**config.mk**
```make
export PLATFORM = ihp-sg13g2
export DESIGN_NAME = pipelined_add_sub_flat
export DESIGN_NICKNAME = d
export VERILOG_FILES = /design/src/rtl/pipelined_add_sub_pkg.sv /design/src/rtl/pipelined_add_sub_if.sv /design/src/rtl/full_adder.sv /design/src/rtl/pipelined_add_sub_add_chunk.sv /design/src/rtl/pipelined_add_sub.sv /design/src/flat_wrapper.sv
export SDC_FILE = /design/constraint.sdc
export NUM_CORES = 1
export LEC_CHECK = 0
export BUFFER_PORTS_ARGS = -buffer_cell sg13g2_buf_2
export CAP_MARGIN = 20
export CORE_MARGIN = 24
export CORE_UTILIZATION = 46
export DETAILED_ROUTE_END_ITERATION = 8
export PLACE_DENSITY = 0.68
export SLEW_MARGIN = 20
export SYNTH_ARGS = -nofsm -noshare
export SYNTH_HDL_FRONTEND = slang
export SYNTH_SLANG_ARGS = --single-unit
```
**constraint.sdc**
```tcl
create_clock -name clk -period 2 [get_ports clk]
set_input_delay 0.2 -clock clk [delete_from_list [all_inputs] [get_ports clk]]
set_output_delay 0.2 -clock clk [all_outputs]
set_load 0.02 [all_outputs]
```
**src/rtl/pipelined_add_sub_pkg.sv**
```systemverilog
// Shared ALU definitions: operation encodings used by the ALU decoder and the add/sub pipeline.
package pipelined_add_sub_pkg;

  localparam int unsigned ALU_OP_WIDTH = 1;

  typedef enum logic [ALU_OP_WIDTH-1:0] {
    OP_ADD = 1'b0,
    OP_SUB = 1'b1
  } alu_op_e;

endpackage

```
**src/rtl/pipelined_add_sub_if.sv**
```systemverilog
// Operand/result handshake bundle for the pipelined adder/subtractor.
interface pipelined_add_sub_if #(
  parameter int unsigned WIDTH = 32
) ();

  logic             in_valid;
  logic             in_ready;
  logic [WIDTH-1:0] a;
  logic [WIDTH-1:0] b;
  logic             sub;
  logic             out_valid;
  logic             out_ready;
  logic [WIDTH-1:0] sum;
  logic             carry_out;
  logic             overflow;

  modport master (
    output in_valid, a, b, sub, out_ready,
    input  in_ready, out_valid, sum, carry_out, overflow
  );

  modport slave (
    input  in_valid, a, b, sub, out_ready,
    output in_ready, out_valid, sum, carry_out, overflow
  );

endinterface

```
**src/rtl/full_adder.sv**
```systemverilog
// Single-bit full adder cell.
module full_adder (
  input  logic a,
  input  logic b,
  input  logic c_in,
  output logic s,
  output logic c_out
);

  assign s     = a ^ b ^ c_in;
  assign c_out = (a & b) | (c_in & (a ^ b));

endmodule

```
**src/rtl/pipelined_add_sub_add_chunk.sv**
```systemverilog
// Combinational ripple-carry chunk built from full_adder cells; also exposes the carry into
// its top bit so the caller can derive signed overflow.
module add_chunk #(
  parameter int unsigned WIDTH = 8
) (
  input  logic [WIDTH-1:0] a,
  input  logic [WIDTH-1:0] b,
  input  logic             c_in,
  output logic [WIDTH-1:0] s,
  output logic             c_out,
  output logic             c_msb_in
);

  logic [WIDTH:0] c;

  assign c[0] = c_in;

  for (genvar i = 0; i < WIDTH; i++) begin : g_bit
    full_adder u_fa (
      .a    (a[i]),
      .b    (b[i]),
      .c_in (c[i]),
      .s    (s[i]),
      .c_out(c[i+1])
    );
  end

  assign c_out    = c[WIDTH];
  assign c_msb_in = c[WIDTH-1];

endmodule

```
**src/rtl/pipelined_add_sub.sv**
```systemverilog
// Pipelined two's-complement add/sub: stage k resolves chunk k of the carry chain, passing the
// remaining operands, partial sum and carry forward under a single valid/ready advance.
module pipelined_add_sub
  import pipelined_add_sub_pkg::*;
#(
  parameter int unsigned WIDTH  = 32,
  parameter int unsigned STAGES = 4
) (
  input logic               clk,
  input logic               rst,
  pipelined_add_sub_if.slave bus
);

  localparam int unsigned CHUNK = WIDTH / STAGES;
  localparam int unsigned LAST  = STAGES - 1;

  logic                advance;
  logic [STAGES-1:0]   v_q, v_src;
  logic [STAGES-1:0]   c_q, c_src, chunk_c;
  logic                chunk_cm [STAGES];
  logic [CHUNK-1:0]    chunk_s  [STAGES];
  logic [WIDTH-1:0]    a_q      [STAGES];
  logic [WIDTH-1:0]    b_q      [STAGES];
  logic [WIDTH-1:0]    s_q      [STAGES];
  logic [WIDTH-1:0]    a_src    [STAGES];
  logic [WIDTH-1:0]    b_src    [STAGES];
  logic [WIDTH-1:0]    s_src    [STAGES];
  logic [WIDTH-1:0]    s_next   [STAGES];
  logic                ovf_q;

  assign advance = ~v_q[LAST] | bus.out_ready;

  // Stage 0 takes the raw operands; subtraction folds into ~b with a carry-in of 1.
  always_comb begin
    v_src    = '0;
    c_src    = '0;
    a_src[0] = bus.a;
    b_src[0] = (bus.sub == OP_SUB) ? ~bus.b : bus.b;
    s_src[0] = '0;
    c_src[0] = (bus.sub == OP_SUB);
    v_src[0] = bus.in_valid;
    for (int k = 1; k < STAGES; k++) begin
      a_src[k] = a_q[k-1];
      b_src[k] = b_q[k-1];
      s_src[k] = s_q[k-1];
      c_src[k] = c_q[k-1];
      v_src[k] = v_q[k-1];
    end
  end

  for (genvar k = 0; k < STAGES; k++) begin : g_stage
    add_chunk #(
      .WIDTH(CHUNK)
    ) u_chunk (
      .a       (a_src[k][k*CHUNK +: CHUNK]),
      .b       (b_src[k][k*CHUNK +: CHUNK]),
      .c_in    (c_src[k]),
      .s       (chunk_s[k]),
      .c_out   (chunk_c[k]),
      .c_msb_in(chunk_cm[k])
    );
  end

  always_comb begin
    for (int k = 0; k < STAGES; k++) begin
      s_next[k]                  = s_src[k];
      s_next[k][k*CHUNK +: CHUNK] = chunk_s[k];
    end
  end

  // Only the valid bits need reset; data under an invalid stage is never exposed.
  always_ff @(posedge clk) begin
    if (rst) begin
      v_q <= '0;
    end else if (advance) begin
      v_q   <= v_src;
      c_q   <= chunk_c;
      ovf_q <= chunk_c[LAST] ^ chunk_cm[LAST];
      for (int k = 0; k < STAGES; k++) begin
        a_q[k] <= a_src[k];
        b_q[k] <= b_src[k];
        s_q[k] <= s_next[k];
      end
    end
  end

  assign bus.in_ready  = advance;
  assign bus.out_valid = v_q[LAST];
  assign bus.sum       = v_q[LAST] ? s_q[LAST] : '0;
  assign bus.carry_out = v_q[LAST] & c_q[LAST];
  assign bus.overflow  = v_q[LAST] & ovf_q;

endmodule

```
**src/flat_wrapper.sv**
```systemverilog
// flat-port wrapper written by rule: the top's interface ports become plain ports
module pipelined_add_sub_flat import pipelined_add_sub_pkg::*;
#(
  parameter int unsigned WIDTH  = 32,
  parameter int unsigned STAGES = 4
)
  (clk, rst, bus_in_valid, bus_a, bus_b, bus_sub, bus_out_ready, bus_in_ready, bus_out_valid, bus_sum, bus_carry_out, bus_overflow);
  pipelined_add_sub_if #(.WIDTH(WIDTH)) bus_i ();
  input logic clk;
  input logic rst;
  input wire logic [$bits(bus_i.in_valid)-1:0] bus_in_valid;
  input wire logic [$bits(bus_i.a)-1:0] bus_a;
  input wire logic [$bits(bus_i.b)-1:0] bus_b;
  input wire logic [$bits(bus_i.sub)-1:0] bus_sub;
  input wire logic [$bits(bus_i.out_ready)-1:0] bus_out_ready;
  output wire logic [$bits(bus_i.in_ready)-1:0] bus_in_ready;
  output wire logic [$bits(bus_i.out_valid)-1:0] bus_out_valid;
  output wire logic [$bits(bus_i.sum)-1:0] bus_sum;
  output wire logic [$bits(bus_i.carry_out)-1:0] bus_carry_out;
  output wire logic [$bits(bus_i.overflow)-1:0] bus_overflow;
  assign bus_i.in_valid = bus_in_valid;
  assign bus_i.a = bus_a;
  assign bus_i.b = bus_b;
  assign bus_i.sub = bus_sub;
  assign bus_i.out_ready = bus_out_ready;
  assign bus_in_ready = bus_i.in_ready;
  assign bus_out_valid = bus_i.out_valid;
  assign bus_sum = bus_i.sum;
  assign bus_carry_out = bus_i.carry_out;
  assign bus_overflow = bus_i.overflow;
  pipelined_add_sub #(.WIDTH(WIDTH), .STAGES(STAGES)) u_core (.clk(clk), .rst(rst), .bus(bus_i));
endmodule
```
==> flow_metrics.py, run 1 <==
metrics = {
    "outcome": {
        "status": "finished, violations left",
        "violations": "max-fanout violations",
    },
    "route": {
        "firstDrtPassIters": 4,
        "detail_route.wl_per_cell_um": 21.7,
        "antenna_left": 0,
        "drt-initial-drc-count": 242,
        "routed_wl_um": 26000,
        "route.vias.total": 6149,
        "viasPerCell": 5.15,
        "drc_errors": 0,
    },
    "placement": {
        "gp_congestion": 0.498,
        "port_buffers": 104,
        "hpwl_um": 19700,
        "place_area_sq_um": 18700,
    },
    "clocking": {
        "htreeDepth": 5,
        "clk_latency_ns": 0.37,
        "cts-root-buf": "buf_8",
        "postCtsResizedCells": 0,
        "post-cts-setup-buffers": 0,
        "tritoncts": "done",
        "clk_pin_slew_worst_paths_ns": 0.03,
        "clockBufferDepth": 3,
        "cts_hold_buf": 11,
        "cts_made_buffers": 49,
        "cts.sink_count": 185,
    },
    "timing": {
        "period_share_pct": 78.7,
        "rsz0062_at_grt": "no",
        "finalSetupViolCount": 0,
        "slew_violations": 0,
        "tightestPinTransition_ns": 0.527,
        "tns_ns": 0,
        "fmax_mhz": 635,
        "slew_headroom_pct": 79.0,
        "skew_ns": 0.00907,
        "finalCriticalPeriod_ns": 1.57,
        "drv_fanout": 1,
        "hold_violations": 0,
    },
    "grt": {
        "grt_pass1_wl_um": 41000,
        "grt_pass1_vias": 6648,
        "grt_usage_pct": 6.22,
        "antenna_found_initial": 0,
        "grt_start_max_net_pins": 17,
        "overflow": 0,
    },
    "setup_path": {
        "reg2reg_depth": 8,
        "path_common_cell": "buf_1",
        "crit_path_end_kind": "primary output",
        "crit_slowest_cell": "buf_1",
        "crit_arrival_ns": 1.37,
        "crit_fanout": 8,
        "critPathMaxStageDelay_ns": 0.22,
        "r2r-start": "u_core.b_q[2][25]",
        "timing.rr.end": "u_core.s_q[3][31]",
        "start_kind": "register",
        "ff2ff_setup_slack_ns": 0.51,
        "cp.required_ns": 1.80,
        "worstPathCellList": "buf_1 > buf_1 > buf_1 > and2_1 > buf_2",
        "critPathKind": "reg -> out",
    },
    "cells_and_area": {
        "syn_to_final_growth_pct": 24.8,
        "final_cell_area_sq_um": 20600,
        "fillers": 1797,
        "drive_gt1_share_pct": 14.6,
        "finalNetCount": 1258,
        "antenna_cells": 0,
        "post-route-util_pct": 58.7,
    },
    "pwr": {
        "peakVddDrop_v": 0.0171,
        "power_density_nw_per_um2": 559,
        "leakage_nw": 1050,
    },
    "worst_hold_path": {
        "hold_path_startpoint": "bus_a[9]",
        "hold_path.class": "in -> reg",
        "min_delay_path_depth": 2,
        "min_to": "u_core.a_q[0][9]",
    },
    "logic_synthesis": {
        "yosysWarnings": 1,
        "synth.area.mux_share_pct": 13.3,
        "yosys.cell_count.top_type": "dfrbpq_1",
        "synth_common_cells": "dfrbpq_1, mux2_1, nand2_1, o21ai_1, xnor2_1",
        "yosys.cell_types.count": 32,
        "synth.yosys.seq_area_share_pct": 55.0,
        "netlist_area_sq_um": 16500,
        "synth_ff_type": "dfrbpq_1",
        "synth_top_area_share_pct": 55.0,
        "synth-seq-cells": 185,
        "synth_comb_area_leader": "multiplexers",
        "netlist_instances": 829,
        "yosys.area.top_type": "dfrbpq_1",
        "yosys-top-cells-area": "dfrbpq_1, mux2_1, xnor2_1",
        "yosys.area_share.simple_pct": 11.8,
        "postSynthAreaPerCell_sq_um": 19.9,
        "synth-xor-area-share_pct": 7.76,
        "synth_compound_area_share_pct": 7.99,
    },
    "die": {
        "fp.dieArea_sq_um": 56300,
        "fp.dieW_um": 237,
        "well_tap_count": 0,
        "core_region_area_sq_um": 35000,
        "die_y_um": 237,
        "io_pins": 105,
        "initial_core_util_pct": 47.0,
        "fp-row-count": 49,
    },
    "flow_run": {
        "maxCapViolations": 0,
    },
}
[cell families (layout without fill, tap and decap cells)]
| group | Yosys count | after routing |
|---|---|---|
| AND/OR/NAND/NOR | 229 | 229 |
| flip-flops | 185 | 185 |
| AO/OA/AOI/OAI | 131 | 131 |
| multiplexers | 121 | 121 |
| XOR/XNOR | 88 | 88 |
| buffers and inverters | 74 | 255 |
| other | 1 | 185 |
[per-stage QoR]
stage | hold slack (ns) | std cells | total power, mW | setup slack [ns]
final | 0.0209 | 1194 | 11.5 | 0.425
after CTS | 0.000394 | 1185 | 11.6 | 0.315
after floorplan | 0.253 | 1013 | 7.66 | 0.688
after global placement | 0.271 | 1118 | 7.94 | 0.497
after detailed placement | 0.276 | 1118 | 8.00 | 0.437
after global routing | 0.000527 | 1194 | 12.0 | 0.240
[critical path: cells and delay by family (launching register included)]
family	cells	cell delay [ns]
buffers and inverters	4	0.67
DFF	1	0.17
and+or+nand+nor	1	0.17
[where the power goes]
part / switching [mW] / internal [mW] / total, mW
clock network: 1.15 / 2.38 / 3.53
logic: 0.602 / 0.787 / 1.39
registers: 0.395 / 6.18 / 6.58
total: 2.14 / 9.35 / 11.5
[per-layer routing]
metal / vias up / track usage [%] / wire (um)
Metal1: 3505 / - / -
Metal2: 2595 / 14.3 / 13500
Metal3: 43 / 10.9 / 12200
Metal4: 6 / 0 / 186
Metal5: - / 0 / 23
[sequential cells by signal, summed over array words and instances, names as in the netlist]
| signal | flops |
|---|---|
| u_core.a_q | 48 |
| u_core.b_q | 48 |
| u_core.c_q | 4 |
| u_core.ovf_q | 1 |
| u_core.s_q | 80 |
| u_core.v_q | 4 |
[layout by cell type, fill, tap and decap left out, types with 10 or more instances in the layout]
master and instances:
buf_16 16, nand2_1 90, buf_1 51, a221oi_1 10
nand2b_1 15, and2_1 44, tiehi 185, buf_8 36
nor2_1 22, dfrbpq_1 185, or2_1 14, buf_2 113
o21ai_1 78, nand3_1 11, dlygate4sd3_1 20, xnor2_1 64
a21oi_1 20, xor2_1 24, mux2_1 121, inv_1 17
a22oi_1 10
[layout make-up]
type | instances | area [sq um] | area share [%]
tie cells | 185 | 1340 | 6.53
flip-flops and latches | 185 | 9060 | 44.1
clock inverters | 7 | 38.1 | 0.185
repair buffers | 189 | 1820 | 8.86
inverters | 10 | 54.4 | 0.265
clock buffers | 49 | 1500 | 7.32
multi-input cells | 569 | 6730 | 32.8
[worst max path at each step]
stage | start | endpoint | slack [ns] | cells after the start
finish | u_core.v_q[3] | bus_sum[20] | 0.43 | 5
global route | u_core.v_q[3] | bus_sum[20] | 0.24 | 5
CTS | u_core.v_q[3] | bus_sum[20] | 0.31 | 5
detailed placement | bus_out_ready | u_core.b_q[0][10] | 0.44 | 9
global placement | bus_sub | u_core.s_q[0][7] | 0.50 | 9
floorplan | u_core.b_q[2][26] | u_core.s_q[3][31] | 0.69 | 9
(Power assumes the default switching activity.)
==> inputs of run 2 (changes only) <==
- clock period: 2 -> 1.5 ns (I/O delays scaled with it)
==> flow_metrics.py, run 2 (synthesis gave the netlist of run 1 again) <==
metrics = {
    "cells_and_area": {
        "drive_gt1_share_pct": 14.7,
        "regMostFlops": "u_core.s_q",
        "syn_to_final_growth_pct": 28.4,
        "antenna_cells": 0,
        "final_cell_area_sq_um": 21100,
        "final_common_cell": "tiehi",
        "reg_top3": "u_core.s_q: 80 flops, u_core.a_q: 48 flops, u_core.b_q: 48 flops",
        "post-route-util_pct": 60.4,
        "final_cell_mix": "tiehi, dfrbpq_1, mux2_1",
        "finalNetCount": 1301,
        "largest_reg_flops": 80,
        "fillers": 1756,
    },
    "pwr": {
        "power.internal_mw": 12.5,
        "netSwitchingFraction_pct": 18.8,
        "switchingPower_mw": 2.91,
        "p_comb_share_pct": 12.8,
        "pwr-share-clk_pct": 30.5,
        "peakVddDrop_v": 0.00978,
        "leakage_nw": 1030,
        "pwr-share-seq_pct": 56.8,
        "power_density_nw_per_um2": 731,
    },
    "timing": {
        "finalSetupViolCount": 0,
        "period_share_pct": 98.4,
        "drv_fanout": 1,
        "rsz0062_at_grt": "yes",
        "tightestPinTransition_ns": 0.336,
        "fmax_mhz": 677,
        "finalCriticalPeriod_ns": 1.48,
        "slew_violations": 0,
        "layout_setup_ws_ns": 0.0236,
        "slew_headroom_pct": 86.6,
        "skew_ns": 0.00674,
        "hold_violations": 0,
    },
    "clocking": {
        "clockBufferDepth": 3,
        "clk_pin_slew_worst_paths_ns": 0.03,
        "tritoncts": "done",
        "cts_made_buffers": 49,
        "clk_latency_ns": 0.37,
        "htreeDepth": 5,
        "cts.sink_count": 185,
        "cts-root-buf": "buf_8",
    },
    "route": {
        "drc_errors": 0,
        "firstDrtPassIters": 4,
        "route.vias.total": 6345,
        "detail_route.wl_per_cell_um": 21.7,
        "viasPerCell": 5.13,
        "antenna_left": 0,
        "routed_wl_um": 26900,
        "drt-initial-drc-count": 290,
    },
    "die": {
        "fp.dieArea_sq_um": 56300,
        "core_region_area_sq_um": 35000,
        "fp.dieW_um": 237,
        "io_pins": 105,
        "fp-row-count": 49,
        "well_tap_count": 0,
        "initial_core_util_pct": 47.0,
        "die_y_um": 237,
    },
    "setup_path": {
        "worstSetupStartpoint": "u_core.b_q[2][25]",
        "r2r-start": "u_core.b_q[2][25]",
        "worstPathCellList": "or2_1 > a221oi_1 > buf_2 > nor3_2 > nor4_1 > or4_2 > a21oi_2 > xnor2_1 > o21ai_1",
        "crit_arrival_ns": 1.73,
        "timing.rr.end": "u_core.s_q[3][31]",
        "start_kind": "register",
        "crit_buf_inv": 1,
        "crit_fanout": 8,
        "cp.depth": 9,
        "crit_path_end_kind": "register",
        "critPathKind": "reg -> reg",
        "reg2reg_depth": 9,
        "cp_top_family": "simple AND/OR/NAND/NOR gates",
        "cp.required_ns": 1.75,
        "crit_slowest_cell": "or4_2",
        "crit_path_end": "u_core.s_q[3][31]",
        "ff2ff_setup_slack_ns": 0.02,
        "critPathMaxStageDelay_ns": 0.28,
    },
    "flow_run": {
        "maxCapViolations": 0,
    },
    "worst_hold_path": {
        "hold_path.class": "in -> reg",
    },
    "placement": {
        "place_area_sq_um": 18700,
        "preCtsSetupSlack_ns": 0.0404,
        "port_buffers": 104,
        "gp_congestion": 0.491,
        "hpwl_um": 20300,
    },
    "outcome": {
        "status": "finished, violations left",
        "violations": "max-fanout violations",
    },
    "grt": {
        "grt_pass1_wl_um": 42800,
        "grt_start_max_net_pins": 17,
        "antenna_found_initial": 0,
        "overflow": 0,
        "grt_usage_pct": 6.48,
        "grt_pass1_vias": 6863,
    },
}
## run 2: changes by cell type in the layout (fill, tap and decap cells not counted), sizes merged
cell / before / now
dlygate4sd3: 20 / 48
buf: 218 / 233
## run 2: tightest hold or removal path, stage by stage
cell	delay [ns]
buf_2	0.06
xnor2_1	0.10
o21ai_1	0.06
## run 2: area by class of cell
| class | instances | area (sq um) | area share [%] |
|---|---|---|---|
| inverters | 10 | 54.4 | 0.257 |
| tie cells | 185 | 1340 | 6.35 |
| repair buffers | 232 | 2380 | 11.3 |
| clock buffers | 49 | 1500 | 7.11 |
| flip-flops and latches | 185 | 9070 | 42.9 |
| clock inverters | 7 | 38.1 | 0.180 |
| multi-input cells | 569 | 6750 | 31.9 |
## run 2: how the worst min path moves through the flow
stage,from,end,slack (ns),cells after the start
floorplan,rst,u_core.v_q[0],0.20,1
global placement,u_core.s_q[3][24],u_core.s_q[3][24],0.27,2
detailed placement,u_core.b_q[0][27],u_core.b_q[0][27],0.28,2
CTS,bus_b[23],u_core.b_q[0][23],0.009,3
global route,bus_b[30],u_core.b_q[0][30],0.01,3
finish,bus_b[23],u_core.b_q[0][23],0.03,3
## run 2: through the flow
step	hold slack [ns]	power, mW	TNS (ns)	std cells
final	0.0278	15.5	0	1237
after global routing	0.0148	16.1	-0.144	1237
after CTS	0.00927	15.5	0	1228
after detailed placement	0.277	10.7	0	1124
after global placement	0.270	10.6	0	1124
after floorplan	0.203	10.2	0	1013
## run 2: repair_timing
action,CTS,global route
hold buffers,48,0
pin swaps,0,10
setup buffers,0,9
endpoints found under the hold margin,50,0
endpoints found under the setup margin,2,22
resized for setup,1,7
## run 2: power by group through the flow
stage               Sequential (mW)  Combinational [mW]  Clock [mW]
floorplan                      8.58                1.63           0
global placement               8.82                1.79           0
detailed placement             8.85                1.84           0
CTS                            8.80                1.93        4.78
global route                   8.90                2.19        4.98
finish                         8.78                1.97        4.71
## run 2: layer usage
layer	global-route usage [%]	wire length, um	vias up
Metal1	-	-	3582
Metal2	15.2	14200	2728
Metal3	11.1	12500	35
Metal4	0	160	0
Metal5	0	0	-
==> inputs of run 3 (changes only) <==
- CELL_PAD_IN_SITES_DETAIL_PLACEMENT: not set -> 0
- CELL_PAD_IN_SITES_GLOBAL_PLACEMENT: not set -> 2
- CORE_ASPECT_RATIO: not set -> 1.75
- CORE_UTILIZATION: 46 -> 41
- PLACE_DENSITY: 0.68 -> 0.82
==> flow_metrics.py, run 3 (synthesis gave the netlist of run 1 again) <==
metrics = {
    "outcome": {
        "violations": "max-fanout violations",
        "status": "finished, violations left",
    },
    "timing": {
        "hold_violations": 0,
        "finalSetupViolCount": 0,
        "slew_headroom_pct": 88.7,
        "rsz0062_at_grt": "yes",
        "layout_setup_ws_ns": 0.0214,
        "skew_ns": 0.00951,
        "finalCriticalPeriod_ns": 1.48,
        "slew_violations": 0,
        "fmax_mhz": 676,
        "tightestPinTransition_ns": 0.284,
        "tns_ns": 0,
        "drv_fanout": 1,
        "period_share_pct": 98.6,
    },
    "pwr": {
        "switchingPower_mw": 2.85,
        "pwr-share-seq_pct": 56.7,
        "power_density_nw_per_um2": 725,
        "p_comb_share_pct": 12.9,
        "power.internal_mw": 12.6,
        "leakage_nw": 1280,
        "netSwitchingFraction_pct": 18.5,
        "power_mw": 15.4,
        "peakVddDrop_v": 0.0161,
        "pwr-share-clk_pct": 30.4,
    },
    "clocking": {
        "cts.sink_count": 185,
        "clk_pin_slew_worst_paths_ns": 0.03,
        "cts_made_buffers": 49,
        "cts-root-buf": "buf_8",
        "htreeDepth": 5,
        "clk_latency_ns": 0.38,
        "tritoncts": "done",
        "clockBufferDepth": 3,
    },
    "setup_path": {
        "crit_slowest_cell": "or4_2",
        "start_kind": "register",
        "crit_arrival_ns": 1.73,
        "crit_path_end_kind": "register",
        "cp.required_ns": 1.75,
        "crit_fanout": 5,
        "worstPathCellList": "or2_1 > a221oi_1 > buf_2 > nor3_2 > nor4_2 > or4_2 > a21oi_2 > xnor2_1 > o21ai_1",
        "critPathMaxStageDelay_ns": 0.29,
        "critPathKind": "reg -> reg",
    },
    "route": {
        "drt-initial-drc-count": 219,
        "wl_metal4_um": 219,
        "antenna_left": 0,
        "drc_errors": 0,
        "route.vias.total": 6212,
        "detail_route.wl_per_cell_um": 21.6,
        "viasPerCell": 5.00,
        "highest_layer": "Metal4",
        "routed_wl_um": 26800,
        "wl_metal3_um": 11100,
        "drt-metal2-wl_um": 15500,
        "firstDrtPassIters": 4,
    },
    "grt": {
        "grt_pass1_vias": 6655,
        "overflow": 0,
        "antenna_found_initial": 0,
        "grt_usage_pct": 5.92,
        "grt_pass1_wl_um": 42500,
        "grt_start_max_net_pins": 17,
    },
    "die": {
        "die_y_um": 313,
        "well_tap_count": 0,
        "fp.dieW_um": 199,
        "fp.dieArea_sq_um": 62500,
        "fp-row-count": 69,
        "core_region_area_sq_um": 39400,
        "initial_core_util_pct": 41.8,
        "io_pins": 105,
    },
    "cells_and_area": {
        "final_cell_mix": "tiehi, dfrbpq_1, mux2_1, buf_2, nand2_1",
        "final_cell_area_sq_um": 21300,
        "syn_to_final_growth_pct": 29.3,
        "finalNetCount": 1306,
        "reg_top3": "u_core.s_q: 80 flops, u_core.a_q: 48 flops, u_core.b_q: 48 flops",
        "largest_reg_flops": 80,
        "antenna_cells": 0,
        "regMostFlops": "u_core.s_q",
        "final_common_cell": "tiehi",
        "drive_gt1_share_pct": 15.6,
    },
    "placement": {
        "port_buffers": 104,
        "preCtsSetupSlack_ns": 0.0593,
        "gp_congestion": 0.515,
        "place_area_sq_um": 18800,
        "hpwl_um": 20600,
    },
    "worst_hold_path": {
        "hold_path.class": "in -> reg",
    },
    "flow_run": {
        "maxCapViolations": 0,
    },
}
run 3: cell count changes in the layout (fill, tap and decap cells not counted), sizes merged:
cell         change
buf              +3
dlygate4sd3      +2
run 3: final timing paths:
path                           from                 to  slack, ns  depth (start not counted)
hold / removal            bus_b[23]  u_core.b_q[0][23]       0.01                          3
setup reg to reg  u_core.b_q[2][24]  u_core.s_q[3][31]       0.02                          9
setup / recovery  u_core.b_q[2][24]  u_core.s_q[3][31]       0.02                          9
hold reg to reg   u_core.s_q[2][21]  u_core.s_q[2][21]       0.28                          2
run 3: area by class of cell:
class | instances | area [sq um]
clock buffers | 49 | 1500
clock inverters | 7 | 38.1
repair buffers | 237 | 2520
flip-flops and latches | 185 | 9070
tie cells | 185 | 1340
inverters | 10 | 54.4
fillers | 2147 | 18100
multi-input cells | 569 | 6760
run 3: critical path, delay by kind of cell, from the launching register on:
family | cells | cell delay [ns]
AO/OA/AOI/OAI | 3 | 0.27
XOR/XNOR | 1 | 0.08
buffers and inverters | 1 | 0.12
flip-flops | 1 | 0.21
AND/OR/NAND/NOR | 4 | 0.69
run 3: power groups by stage:
stage	sequential, mW	clock [mW]	combinational [mW]
floorplan	8.58	0	1.63
global placement	8.80	0	1.83
detailed placement	8.82	0	1.86
CTS	8.77	4.79	1.95
global route	8.87	4.99	2.23
finish	8.74	4.69	1.99
run 3: routing by layer:
layer / vias to the layer above / GRT usage [%]
Metal5: - / 0
Metal4: 0 / 0
Metal3: 35 / 9.02
Metal2: 2559 / 15.3
Metal1: 3618 / -
run 3: stage by stage:
step / std cells / hold slack (ns) / utilization, %
after floorplan: 1013 / 0.203 / -
after global placement: 1126 / 0.268 / 47.7
after detailed placement: 1126 / 0.275 / 47.7
after CTS: 1232 / 0.00258 / 53.7
after global routing: 1242 / 0.0113 / 54.0
final: 1242 / 0.0112 / 54.0
run 3: what timing repair did:
| action | in CTS | in global routing |
|---|---|---|
| resized for setup | 4 | 9 |
| pin swaps | 0 | 8 |
| cloned | 0 | 0 |
| setup buffers | 0 | 10 |
| endpoints found under the hold margin | 51 | 0 |
| hold buffers | 50 | 0 |
| setup endpoints to repair | 19 | 11 |
